==> src/rtl/node_link_transmitter.sv <==
// Word transmitter: queues 32-bit words in a small FIFO and strobes them out
// one at a time, each strobe followed by a fixed idle gap.
module node_link_transmitter #(
   parameter int unsigned DEPTH = 4,
   parameter int unsigned GAP   = 8
) (
   input  logic        clk,
   input  logic        resetN,
   input  logic [31:0] wrData,
   input  logic        wrEn,
   output logic        full,
   output logic        overflow,
   output logic [31:0] shiftOutData,
   output logic        shiftOutCS,
   output logic        busy,
   output logic [7:0]  sentCount
);

   localparam int unsigned AW = $clog2(DEPTH);

   typedef enum logic [1:0] {
      S_IDLE,
      S_SEND,
      S_GAP
   } state_t;

   state_t        state, state_nxt;
   logic [31:0]   mem [DEPTH];
   logic [AW-1:0] wr_ptr, rd_ptr;
   logic [AW:0]   count;
   logic [7:0]    gap_cnt;
   logic          push, pop, load_gap;

   // Full is evaluated before any same-cycle pop, so a write into a full FIFO is always dropped.
   assign full = (count == (AW+1)'(DEPTH));
   assign push = wrEn && !full;

   always_ff @(posedge clk) begin
      if (push) begin
         mem[wr_ptr] <= wrData;
      end
   end

   always_ff @(posedge clk or negedge resetN) begin
      if (!resetN) begin
         wr_ptr   <= '0;
         rd_ptr   <= '0;
         count    <= '0;
         overflow <= 1'b0;
      end else begin
         if (push) begin
            wr_ptr <= wr_ptr + AW'(1);
         end
         if (pop) begin
            rd_ptr <= rd_ptr + AW'(1);
         end
         case ({push, pop})
            2'b10:   count <= count + (AW+1)'(1);
            2'b01:   count <= count - (AW+1)'(1);
            default: count <= count;
         endcase
         if (wrEn && full) begin
            overflow <= 1'b1;
         end
      end
   end

   always_ff @(posedge clk or negedge resetN) begin
      if (!resetN) begin
         state <= S_IDLE;
      end else begin
         state <= state_nxt;
      end
   end

   always_comb begin
      state_nxt = state;
      case (state)
         S_IDLE: if (count != '0) state_nxt = S_SEND;
         S_SEND: state_nxt = S_GAP;
         S_GAP:  if (gap_cnt == '0) state_nxt = S_IDLE;
         default: state_nxt = S_IDLE;
      endcase
   end

   always_comb begin
      pop        = (state == S_IDLE) && (count != '0);
      load_gap   = (state == S_SEND);
      shiftOutCS = (state == S_SEND);
      busy       = (state != S_IDLE) || (count != '0);
   end

   always_ff @(posedge clk or negedge resetN) begin
      if (!resetN) begin
         shiftOutData <= '0;
         sentCount    <= '0;
         gap_cnt      <= '0;
      end else begin
         if (pop) begin
            shiftOutData <= mem[rd_ptr];
            sentCount    <= sentCount + 8'd1;
         end
         if (load_gap) begin
            gap_cnt <= 8'(GAP - 1);
         end else if ((state == S_GAP) && (gap_cnt != '0)) begin
            gap_cnt <= gap_cnt - 8'd1;
         end
      end
   end

endmodule

==> config.mk <==
export PLATFORM = ihp-sg13g2
export DESIGN_NAME = node_link_transmitter
export DESIGN_NICKNAME = d
export VERILOG_FILES = /design/src/rtl/node_link_transmitter.sv
export SDC_FILE = /design/constraint.sdc
export NUM_CORES = 1
export LEC_CHECK = 0
export BUFFER_PORTS_ARGS = -buffer_cell sg13g2_buf_2
export CAP_MARGIN = 20
export CORE_MARGIN = 20
export CORE_UTILIZATION = 55
export CTS_BUF_LIST = sg13g2_buf_8
export CTS_CLUSTER_DIAMETER = 60
export CTS_CLUSTER_SIZE = 5
export DETAILED_ROUTE_END_ITERATION = 16
export PLACE_DENSITY = 0.79
export REMOVE_ABC_BUFFERS = 1
export SLEW_MARGIN = 40
export SYNTH_ARGS = -nofsm -noshare
export SYNTH_HDL_FRONTEND = slang
export SYNTH_SLANG_ARGS = --single-unit
==> constraint.sdc <==
create_clock -name clk -period 1.3 [get_ports clk]
set_input_delay 0.325 -clock clk [delete_from_list [all_inputs] [get_ports clk]]
set_output_delay 0.325 -clock clk [all_outputs]
set_load 0.005 [all_outputs]
* Yosys cells after proc, flatten, opt, wreduce, memory -nomap -nowiden *
Memories as Yosys holds them, arrays and structs flattened. A register that Yosys moved wholly into a read port is not among the register bits.
Index checks and enable logic that the tools add are counted.

word-level totals
  register bits = 26
  bits in writable memories = 128
  input bits = 35
  word-level logic and storage cells = 44
  memories = 1

memory list
  memory  depth  bits a word  read ports  clocked after Yosys merged registers in  write ports  line  text
  mem     4      32           1           1                                        1            28    logic [31:0] mem [DEPTH];

operators by class
  add/subtract/negate cells = 6
  equality and inequality tests = 7
  mux-type cells = 8
  reduce and logical (&&, ||, !) cells = 15

operators by type and width
  operator                                             number
  two-way mux 8 bit                                    2
  adder 8 x 1 -> 8 bit, second input constant          1
  logical NOT 8 bit                                    1
  nonzero test 8 bit                                   1
  subtractor 8 x 1 -> 8 bit, second input constant     1
  one-hot mux 2 bit (3 select lines)                   1
  one-hot mux 3 bit (2 select lines)                   1
  nonzero test 2 bit                                   3
  adder 2 x 1 -> 2 bit, second input constant          2
  equality test 2 x 1 -> 1 bit, second input constant  2
  equality test 2 bit, second input constant           2
  logical AND 1 bit                                    4
  two-way mux 2 bit                                    2
  inequality test 2 bit, second input constant         2
  adder 3 x 1 -> 3 bit, second input constant          1
  equality test 3 bit, second input constant           1
  nonzero test 3 bit                                   1
  subtractor 3 x 1 -> 3 bit, second input constant     1
  logical NOT 1 bit                                    2
  logical NOT 2 bit                                    1
  two-way mux 1 bit                                    2
  AND reduction 2 bit                                  1
  logical OR 1 bit                                     1

* Longest topological paths before layout *
Gate-level depths: netlist (run 1).

  depth after elaboration = 5
  gate-level depth with buffers = 8
  gate-level depth less buffers = 5

* Least setup slack after synthesis (run 1) *
Ideal clock, no wire load.

  path kind = in2reg
  start point = input port wrEn
  end point = memory mem[3][10]
  library setup time = 0.122 ns
  arrival = 1.033 ns
  data required time = 1.178 ns
  slack = 0.146 ns
  cell stages on the path = 5
  buffers on the path = 2
  cells stage by stage = buf_4 > nand2_1 > nor3_2 > buf_8 > mux2_1

on the way
  word-level cells in the longest chain between the ends = 3

ends and longest elaborated chain
  element                                  line  text
  start: declaration                       10    input logic wrEn,
  logical AND 1 bit                        36    assign push = wrEn && !full;
  two-way mux 1 bit                        39    if (push) begin
  two-way mux 1 bit (not written as such)  40    mem[wr_ptr] <= wrData;
  end: declaration                         28

No other way between the ends.

* Final worst setup path (run 1) *
  start point = register count[0]
  end point = output port busy

on the way
  word-level cells in the longest chain between the ends = 2

ends and longest elaborated chain
  element                   line  text
  start: declaration        30    logic [AW:0] count;
  start signal: assignment  58    2'b10: count <= count + (AW+1)'(1);
  start signal: assignment  59    2'b01: count <= count - (AW+1)'(1);
  start signal: assignment  60    default: count <= count;
  nonzero test 3 bit        90    busy = (state != S_IDLE) || (count != '0);
  logical OR 1 bit          90
  end: declaration          15    output logic busy,

No other way between the ends.

==> results of run 1 <==
[area by class of cell]
class	count	area share, %
sequential	186	51.4
inverter	5	0.194
timing repair buffer	136	7.52
tie	128	5.24
multi-input combinational	289	29.0
clock buffer	49	6.52
clock inverter	6	0.184
[worst max path at each step]
stage | startpoint | end | slack (ps) | cells past startpoint
final | count[0] | busy | 80 | 4
after global routing | count[0] | busy | 10 | 4
after CTS | state[0] | busy | 30 | 4
after detailed placement | wrEn | mem[1][18] | 20 | 6
after global placement | wrEn | mem[1][0] | 70 | 6
after floorplan | count[0] | mem[1][0] | -1140 | 5
[cells in the mapped netlist, drive strengths merged]
| cell type | instances | share of area, % |
|---|---|---|
| dfrbpq | 186 | 62 |
| mux2 | 160 | 20 |
| buf | 34 | 3.4 |
| mux4 | 32 | 8.2 |
| nand2 | 15 | 0.76 |
| nand3 | 11 | 0.67 |
| o21ai | 11 | 0.67 |
| nor2b | 10 | 0.61 |
| xnor2 | 9 | 0.88 |
| nor3 | 8 | 0.64 |
| inv | 5 | 0.22 |
| nor2 | 5 | 0.29 |
| a22oi | 4 | 0.29 |
| nand2b | 4 | 0.25 |
| a21oi | 3 | 0.18 |
| nand3b | 3 | 0.26 |
| xor2 | 3 | 0.29 |
| nand4 | 2 | 0.15 |
| nor4 | 2 | 0.22 |
| or2 | 2 | 0.12 |
| or4 | 2 | 0.20 |
| a21o | 1 | 0.086 |
| and3 | 1 | 0.086 |
| or3 | 1 | 0.098 |
| tiehi | 1 | 0.049 |
[repair_timing]
item	4_1_cts	5_1_grt
setup buffers	1	0
setup endpoints to repair	2	11
resized for setup	1	4
pin swaps	1	0
[kinds of logic after synthesis]
| group | count (synthesis) |
|---|---|
| compound gates | 19 |
| xor+xnor | 12 |
| buf+inv | 39 |
| flops | 186 |
| mux | 192 |
| other cells | 1 |
| simple gates | 66 |
[registers in the layout, indices dropped and copies added (netlist names)]
| signal | count |
|---|---|
| mem | 128 |
| count | 3 |
| gap_cnt | 8 |
| rd_ptr | 2 |
| sentCount | 8 |
| shiftOutData | 32 |
| state | 2 |
| wr_ptr | 2 |
| overflow | 1 |
[where the power goes]
part           switching [mW]  internal [mW]
combinational            2.26           4.03
sequential               1.07           11.7
clock                    1.60           2.77
[per-layer routing]
layer | up-vias | track usage, % | routed length (µm)
Metal4 | 0 | 0 | 168
Metal3 | 40 | 13.0 | 11000
Metal1 | 2498 | - | -
Metal2 | 2156 | 18.8 | 12800
Metal5 | - | 0 | 0
[placed cells by master (no fill, tap or decap), types with 3 or more instances in the layout]
cell type / instances
nand2b_1: 4
inv_1: 9
tiehi: 128
nand3_1: 11
buf_2: 96
nor3_1: 5
mux2_1: 158
buf_1: 25
nand2_1: 13
nor3_2: 3
a21oi_1: 3
xnor2_1: 9
nand3b_1: 3
a22oi_1: 4
nor2b_1: 10
o21ai_1: 11
buf_8: 56
mux4_1: 32
nor2_2: 3
xor2_1: 3
buf_4: 8
dfrbpq_1: 186
==> out/metrics.yaml, run 1 <==
floorplan:
  die_w_um: 204
  row_count: 42
  core_um2: 26000
  start_util_pct: 56.9
  io_pins: 79
  dieArea_um2: 41600
  die_h_um: 204
  taps: 0
clocking:
  cts-buffers-inserted: 49
  postCtsHoldBufs: 0
  cts_tree: "done"
  clk_pin_slew_ps: 30
  clkLatencyLatePin_ps: 310
  root_buffer: "buf_8"
  cts_max_level: 5
  clk_path_buf_depth: 3
  cts.sinks: 186
synth:
  synth-seq-cells: 186
  synth_xor_area_share_pct: 1.18
  syn_inst: 515
  synthesis.area_um2: 14800
  avgSynthCellArea_um2: 28.7
  synth_comb_area_leader: "multiplexers"
  synth_compound_area_share_pct: 1.24
  ys_types: 35
  yosysSeqAreaShare_pct: 61.6
  ys_warn_count: 1
  synth_mux_area_share_pct: 27.9
  synthSimpleGateAreaFrac_pct: 4.36
hold_path:
  min_from: "wrData[19]"
  holdPathEnd: "mem[1][19]"
  hold_path_depth: 2
  hold_class: "in -> reg"
setup_path:
  cp_max_fo: 8
  critPathBufInv: 2
  reg2reg_to: "mem[1][15]"
  ff2ff_path_depth: 7
  endpoint_kind: "output pin"
  startpoint_type: "flop"
  r2r_start: "count[1]"
  worstSetupPathType: "reg -> out"
  crit_slowest_cell: "dfrbpq_1"
  cp_cell_sequence: "buf_1 -> nor3_2 -> nand2_1 -> buf_2"
  r2r_slack_ps: 110
  crit_family: "buffers and inverters"
  worst_ep_required_time_ps: 980
  arrival_ps: 890
  slowest_delay_ps: 180
layout:
  final_net_count: 830
  num-fill-cells: 1114
  ff_latch_area_um2: 9110
  utilization_pct: 68.2
  areaGrowthSynthToFinish_pct: 19.9
  drive_above_1_share_pct: 21.8
  design_area_um2: 17700
  multi_input_area_um2: 5130
  fin_cells: 799
  diodes: 0
sta:
  tightest_slew_ps: 281
  setup_tns_ps: 0
  fmax_ghz: 0.823
  maxSlewViolCount: 0
  skew_ps: 7.18
  rsz0062_at_grt: "false"
  slew_headroom_pct: 88.8
  min_period_over_period_pct: 93.5
  hold_viol: 0
  drv_fanout: 1
  holdWs_ps: 234
  fin_crit_ps: 1220
  setup_violations: 0
  fin_ws_ps: 84.4
power:
  p_per_area_nw_per_um2: 1320
  fin_total_pwr_mw: 23.4
  irDropWorstVdd_mv: 9.76
  p_leak_nw: 653
global_routing:
  grt_usage_pct: 7.78
  grt_overflow: 0
  grt_first_pass_wirelength_um: 37300
  grt_max_degree: 17
  grt_pass1_vias: 5198
  grt_antenna_before_repair: 0
place:
  gp_congestion: 0.511
  placed_cells: 743
  io_buffers: 78
  placed_area_um2: 16500
  post-dp-hpwl_um: 17700
  post-place-ws_ps: 21.5
detailed_routing:
  drtAntennaViolNets: 0
  via_per_inst: 5.87
  routed_wl_um: 24000
  route.detailed.drc: 0
  drtPass1Iterations: 4
  vias: 4694
  routedWlPerCell_um: 30.0
  drt_iter0_drc: 176
outcome:
  outcome: "finished with violations"
  violations: "max-fanout violations"
run:
  max_cap_viol_count: 0
No activity file was read; power rests on OpenSTA's default activity.
==> run 2, diff against run 1 <==
--- a/config.mk
+++ b/config.mk
@@ -13,7 +13,7 @@
 export CTS_CLUSTER_DIAMETER = 60
 export CTS_CLUSTER_SIZE = 5
 export DETAILED_ROUTE_END_ITERATION = 16
-export PLACE_DENSITY = 0.79
+export PLACE_DENSITY = 0.84
 export REMOVE_ABC_BUFFERS = 1
 export SLEW_MARGIN = 40
 export SYNTH_ARGS = -nofsm -noshare
==> out/metrics.yaml, run 2 (synthesis results as in run 1) <==
layout:
  num-fill-cells: 1089
  final_net_count: 827
  final_cell_mix: "dfrbpq_1 (186), mux2_1 (158), tiehi (128)"
  diodes: 0
  utilization_pct: 68.1
  largest_reg_flops: 128
  largest_register: "mem"
  final_common_cell: "dfrbpq_1"
  reg_top3: "mem: 128 flops, shiftOutData: 32 flops"
  drive_above_1_share_pct: 21.9
  areaGrowthSynthToFinish_pct: 19.7
detailed_routing:
  routedWlPerCell_um: 30.8
  via_per_inst: 5.92
  route.detailed.drc: 0
  drt_iter0_drc: 175
  drtPass1Iterations: 4
  drtAntennaViolNets: 0
  vias: 4714
  routed_wl_um: 24500
setup_path:
  r2r_slack_ps: 80
  worst_ep_required_time_ps: 980
  r2r_start: "count[1]"
  endpoint_kind: "output pin"
  cp_max_fo: 6
  startpoint_type: "flop"
  worstSetupPathType: "reg -> out"
  arrival_ps: 910
  ff2ff_path_depth: 7
  crit_start: "count[0]"
  reg2reg_to: "mem[1][21]"
place:
  post-place-ws_ps: -34.9
  gp_congestion: 0.519
  post-dp-hpwl_um: 18100
  io_buffers: 78
floorplan:
  io_pins: 79
  taps: 0
  die_w_um: 204
  die_h_um: 204
  core_um2: 26000
  row_count: 42
  start_util_pct: 56.9
  dieArea_um2: 41600
global_routing:
  grtUsagemetal2_pct: 19.7
  grt_max_degree: 17
  top_usage_layer: "Metal2"
  grt_antenna_before_repair: 0
  grt_overflow: 0
  grt_usage_pct: 8.01
  grt_first_pass_wirelength_um: 38100
  use_metal4_pct: 0.0847
  grt_pass1_vias: 5276
  use_metal3_pct: 13.0
sta:
  tightest_slew_ps: 325
  fmax_ghz: 0.812
  drv_fanout: 1
  holdWs_ps: 231
  rsz0062_at_grt: "false"
  setup_violations: 0
  hold_viol: 0
  fin_crit_ps: 1230
  min_period_over_period_pct: 94.8
  skew_ps: 6.61
  slew_headroom_pct: 87.0
  fin_ws_ps: 68.0
  maxSlewViolCount: 0
clocking:
  cts-buffers-inserted: 49
  clk_path_buf_depth: 3
  clk_pin_slew_ps: 30
  clkLatencyLatePin_ps: 310
  root_buffer: "buf_8"
  cts_max_level: 5
  cts_tree: "done"
  cts.sinks: 186
power:
  p_leak_nw: 659
  irDropWorstVdd_mv: 10.2
  p_per_area_nw_per_um2: 1320
hold_path:
  hold_class: "in -> reg"
  hold_path_depth: 2
  holdPathEnd: "mem[1][13]"
  min_from: "wrData[13]"
run:
  max_cap_viol_count: 0
outcome:
  violations: "max-fanout violations"
  outcome: "finished with violations"
==> run 2: worst max-delay path by stage <==
stage,depth (start not counted),slack (ps),to
final,4,70,busy
after global placement,5,10,mem[3][0]
after global routing,7,0.8,mem[1][21]
after detailed placement,5,-30,mem[3][0]
after CTS,4,9,shiftOutCS
after floorplan,5,-1140,mem[1][0]
==> run 2: through the flow <==
step                      cells  total power, mW  TNS, ps  cell area [µm²]
after floorplan             608             17.2  -100130            15200
after global placement      739             18.8        0            16500
after detailed placement    739             19.1     -560            16500
after CTS                   796             23.5        0            17700
after global routing        796             24.4        0            17700
final                       796             23.4        0            17700
==> run 2: critical path, stage by stage (launching register included) <==
cell	delay [ps]
dfrbpq_1	220
buf_1	130
nor3_2	90
nand2_1	70
buf_2	80
==> run 2: per-layer routing <==
metal	share of wire, %	routed length (µm)	up-vias
Metal5	0	0	-
Metal1	-	-	2493
Metal3	45	11100	69
Metal2	53	13000	2152
Metal4	1.4	340	0
==> run 2: final cells by class <==
cell class | instances | area [µm²] | share of cell area [%]
Sequential cell | 186 | 9110 | 51.5
Inverter | 5 | 32.7 | 0.185
Clock inverter | 6 | 32.7 | 0.185
Clock buffer | 49 | 1160 | 6.53
Multi-Input combinational cell | 289 | 5130 | 29.0
Timing Repair Buffer | 133 | 1300 | 7.34
Tie cell | 128 | 929 | 5.25
==> run 2: repair_timing <==
item	CTS	global route
hold buffers	0	0
setup buffers	2	0
setup endpoints to repair	3	2
resized for setup	0	4
pin swaps	2	0
==> run 2: where the power goes <==
part	switching, mW	internal (mW)
sequential	1.09	11.7
clock	1.62	2.77
combinational	2.22	4.05
total	4.93	18.5
==> run 3, diff against run 2 <==
==> constraint.sdc (replaced) <==
create_clock -name clk -period 1.22 [get_ports clk]
set_input_delay 0.305 -clock clk [delete_from_list [all_inputs] [get_ports clk]]
set_output_delay 0.305 -clock clk [all_outputs]
set_load 0.005 [all_outputs]
==> out/metrics.yaml, run 3 (synthesis results as in run 1) <==
sta:
  slew_headroom_pct: 88.2
  rsz0062_at_grt: "false"
  maxSlewViolCount: 0
  min_period_over_period_pct: 95.8
  setup_tns_ps: 0
  setup_violations: 0
  fmax_ghz: 0.856
  fin_crit_ps: 1170
  skew_ps: 8.30
  drv_fanout: 1
  fin_ws_ps: 51.2
  tightest_slew_ps: 297
  hold_viol: 0
detailed_routing:
  drtPass1Iterations: 4
  routed_wl_um: 24400
  drt_iter0_drc: 153
  routedWlPerCell_um: 30.3
  drtAntennaViolNets: 0
  vias: 4763
  route.detailed.drc: 0
  via_per_inst: 5.90
global_routing:
  grt_first_pass_wirelength_um: 37800
  grt_max_degree: 17
  grt_overflow: 0
  grt_pass1_vias: 5379
  grt_antenna_before_repair: 0
  grt_usage_pct: 7.89
layout:
  largest_reg_flops: 128
  final_net_count: 838
  multi_input_area_um2: 5130
  reg_top3: "mem: 128 flops, shiftOutData: 32 flops"
  final_cell_mix: "dfrbpq_1 (183), mux2_1 (158), tiehi (128)"
  ff_latch_area_um2: 9120
  areaGrowthSynthToFinish_pct: 20.7
  drive_above_1_share_pct: 22.3
  num-fill-cells: 1081
  final_common_cell: "dfrbpq_1"
  largest_register: "mem"
  diodes: 0
clocking:
  root_buffer: "buf_8"
  clkLatencyLatePin_ps: 310
  clk_pin_slew_ps: 30
  cts_tree: "done"
  clk_path_buf_depth: 3
  cts_max_level: 5
  cts-buffers-inserted: 49
  postCtsHoldBufs: 0
  cts.sinks: 186
power:
  irDropWorstVdd_mv: 14.2
  p_clk_share_pct: 18.6
  intPower_mw: 19.8
  combPwrFrac_pct: 27.1
  p_leak_nw: 651
  p_sw_mw: 5.27
  power_frac_seq_pct: 54.3
  p_per_area_nw_per_um2: 1400
  p_sw_share_pct: 21.0
  fin_total_pwr_mw: 25.0
hold_path:
  hold_class: "in -> reg"
  min_from: "wrData[13]"
floorplan:
  taps: 0
  dieArea_um2: 41600
  row_count: 42
  io_pins: 79
  start_util_pct: 56.9
  die_h_um: 204
  die_w_um: 204
  core_um2: 26000
place:
  io_buffers: 78
  post-dp-hpwl_um: 18000
  post-place-ws_ps: -37.2
  gp_congestion: 0.519
setup_path:
  startpoint_type: "flop"
  crit_start: "count[1]"
  critPathBufInv: 1
  endpoint_kind: "output pin"
  cp_max_fo: 6
  worstSetupPathType: "reg -> out"
  r2r_start: "rd_ptr[0]"
  worst_ep_required_time_ps: 910
  arrival_ps: 860
  crit_slowest_cell: "dfrbpq_2"
  slowest_delay_ps: 220
  cp_cell_sequence: "nor3_2 -> nand2_1 -> buf_2"
  crit_family: "simple AND/OR/NAND/NOR gates"
run:
  max_cap_viol_count: 0
outcome:
  outcome: "finished with violations"
  violations: "max-fanout violations"
[run 3: changes by cell type in the layout (fill, tap and decap cells not counted)]
| cell | change |
|---|---|
| buf_1 | +8 |
| buf_2 | -8 |
| buf_4 | +10 |
| buf_8 | +1 |
| dfrbpq_1 | -3 |
| dfrbpq_2 | +3 |
[run 3: worst paths after layout]
kind,endpoint,slack [ps],cells past startpoint
max,busy,50,3
min,mem[3][13],210,2
max reg2reg,shiftOutData[5],90,3
min reg2reg,gap_cnt[7],290,2
max in group asynchronous,shiftOutData[13],580,2
min in group asynchronous,shiftOutData[12],270,1
[run 3: timing repair]
| item | in CTS | in global routing |
|---|---|---|
| setup endpoints to repair | 8 | 23 |
| hold endpoints to repair | 0 | 0 |
| setup buffers | 0 | 5 |
| pin swaps | 0 | 1 |
| resized for setup | 6 | 4 |
[run 3: cell type report]
class | count | share of cell area, %
Tie cell | 128 | 5.20
Sequential cell | 186 | 51.1
Clock inverter | 6 | 0.183
Clock buffer | 49 | 6.47
Inverter | 5 | 0.183
Timing Repair Buffer | 144 | 8.14
Multi-Input combinational cell | 289 | 28.8
[run 3: metal layers]
layer	GRT usage [%]	vias to the layer above	part of all wire [%]	routed length, µm
Metal1	-	2522	-	-
Metal5	0	-	0	0
Metal3	13.1	51	45	11100
Metal2	19.1	2190	53	13000
Metal4	0	0	1.2	293
[run 3: power by group through the flow]
stage | combinational [mW] | sequential (mW) | clock, mW
final | 6.79 | 13.6 | 4.65
after global routing | 7.30 | 13.8 | 4.95
after CTS | 6.83 | 13.6 | 4.71
after detailed placement | 6.74 | 13.7 | 0
after global placement | 6.59 | 13.5 | 0
after floorplan | 4.86 | 13.5 | 0
[run 3: per-stage QoR]
| stage | util, % | std cells | hold WS (ps) | instance area [µm²] |
|---|---|---|---|---|
| floorplan | - | 608 | 256 | 15200 |
| finish | 68.7 | 807 | 213 | 17900 |
| detailed placement | 63.9 | 747 | 283 | 16600 |
| global placement | 63.9 | 747 | 269 | 16600 |
| global route | 68.7 | 807 | 187 | 17900 |
| CTS | 68.5 | 802 | 187 | 17800 |
[run 3: worst register-to-register path: cells and delay by family, from the launching register on]
family                 cells  stage delay (ps)
multiplexers               2              430
buffers and inverters      1              300
flip-flops                 1              270
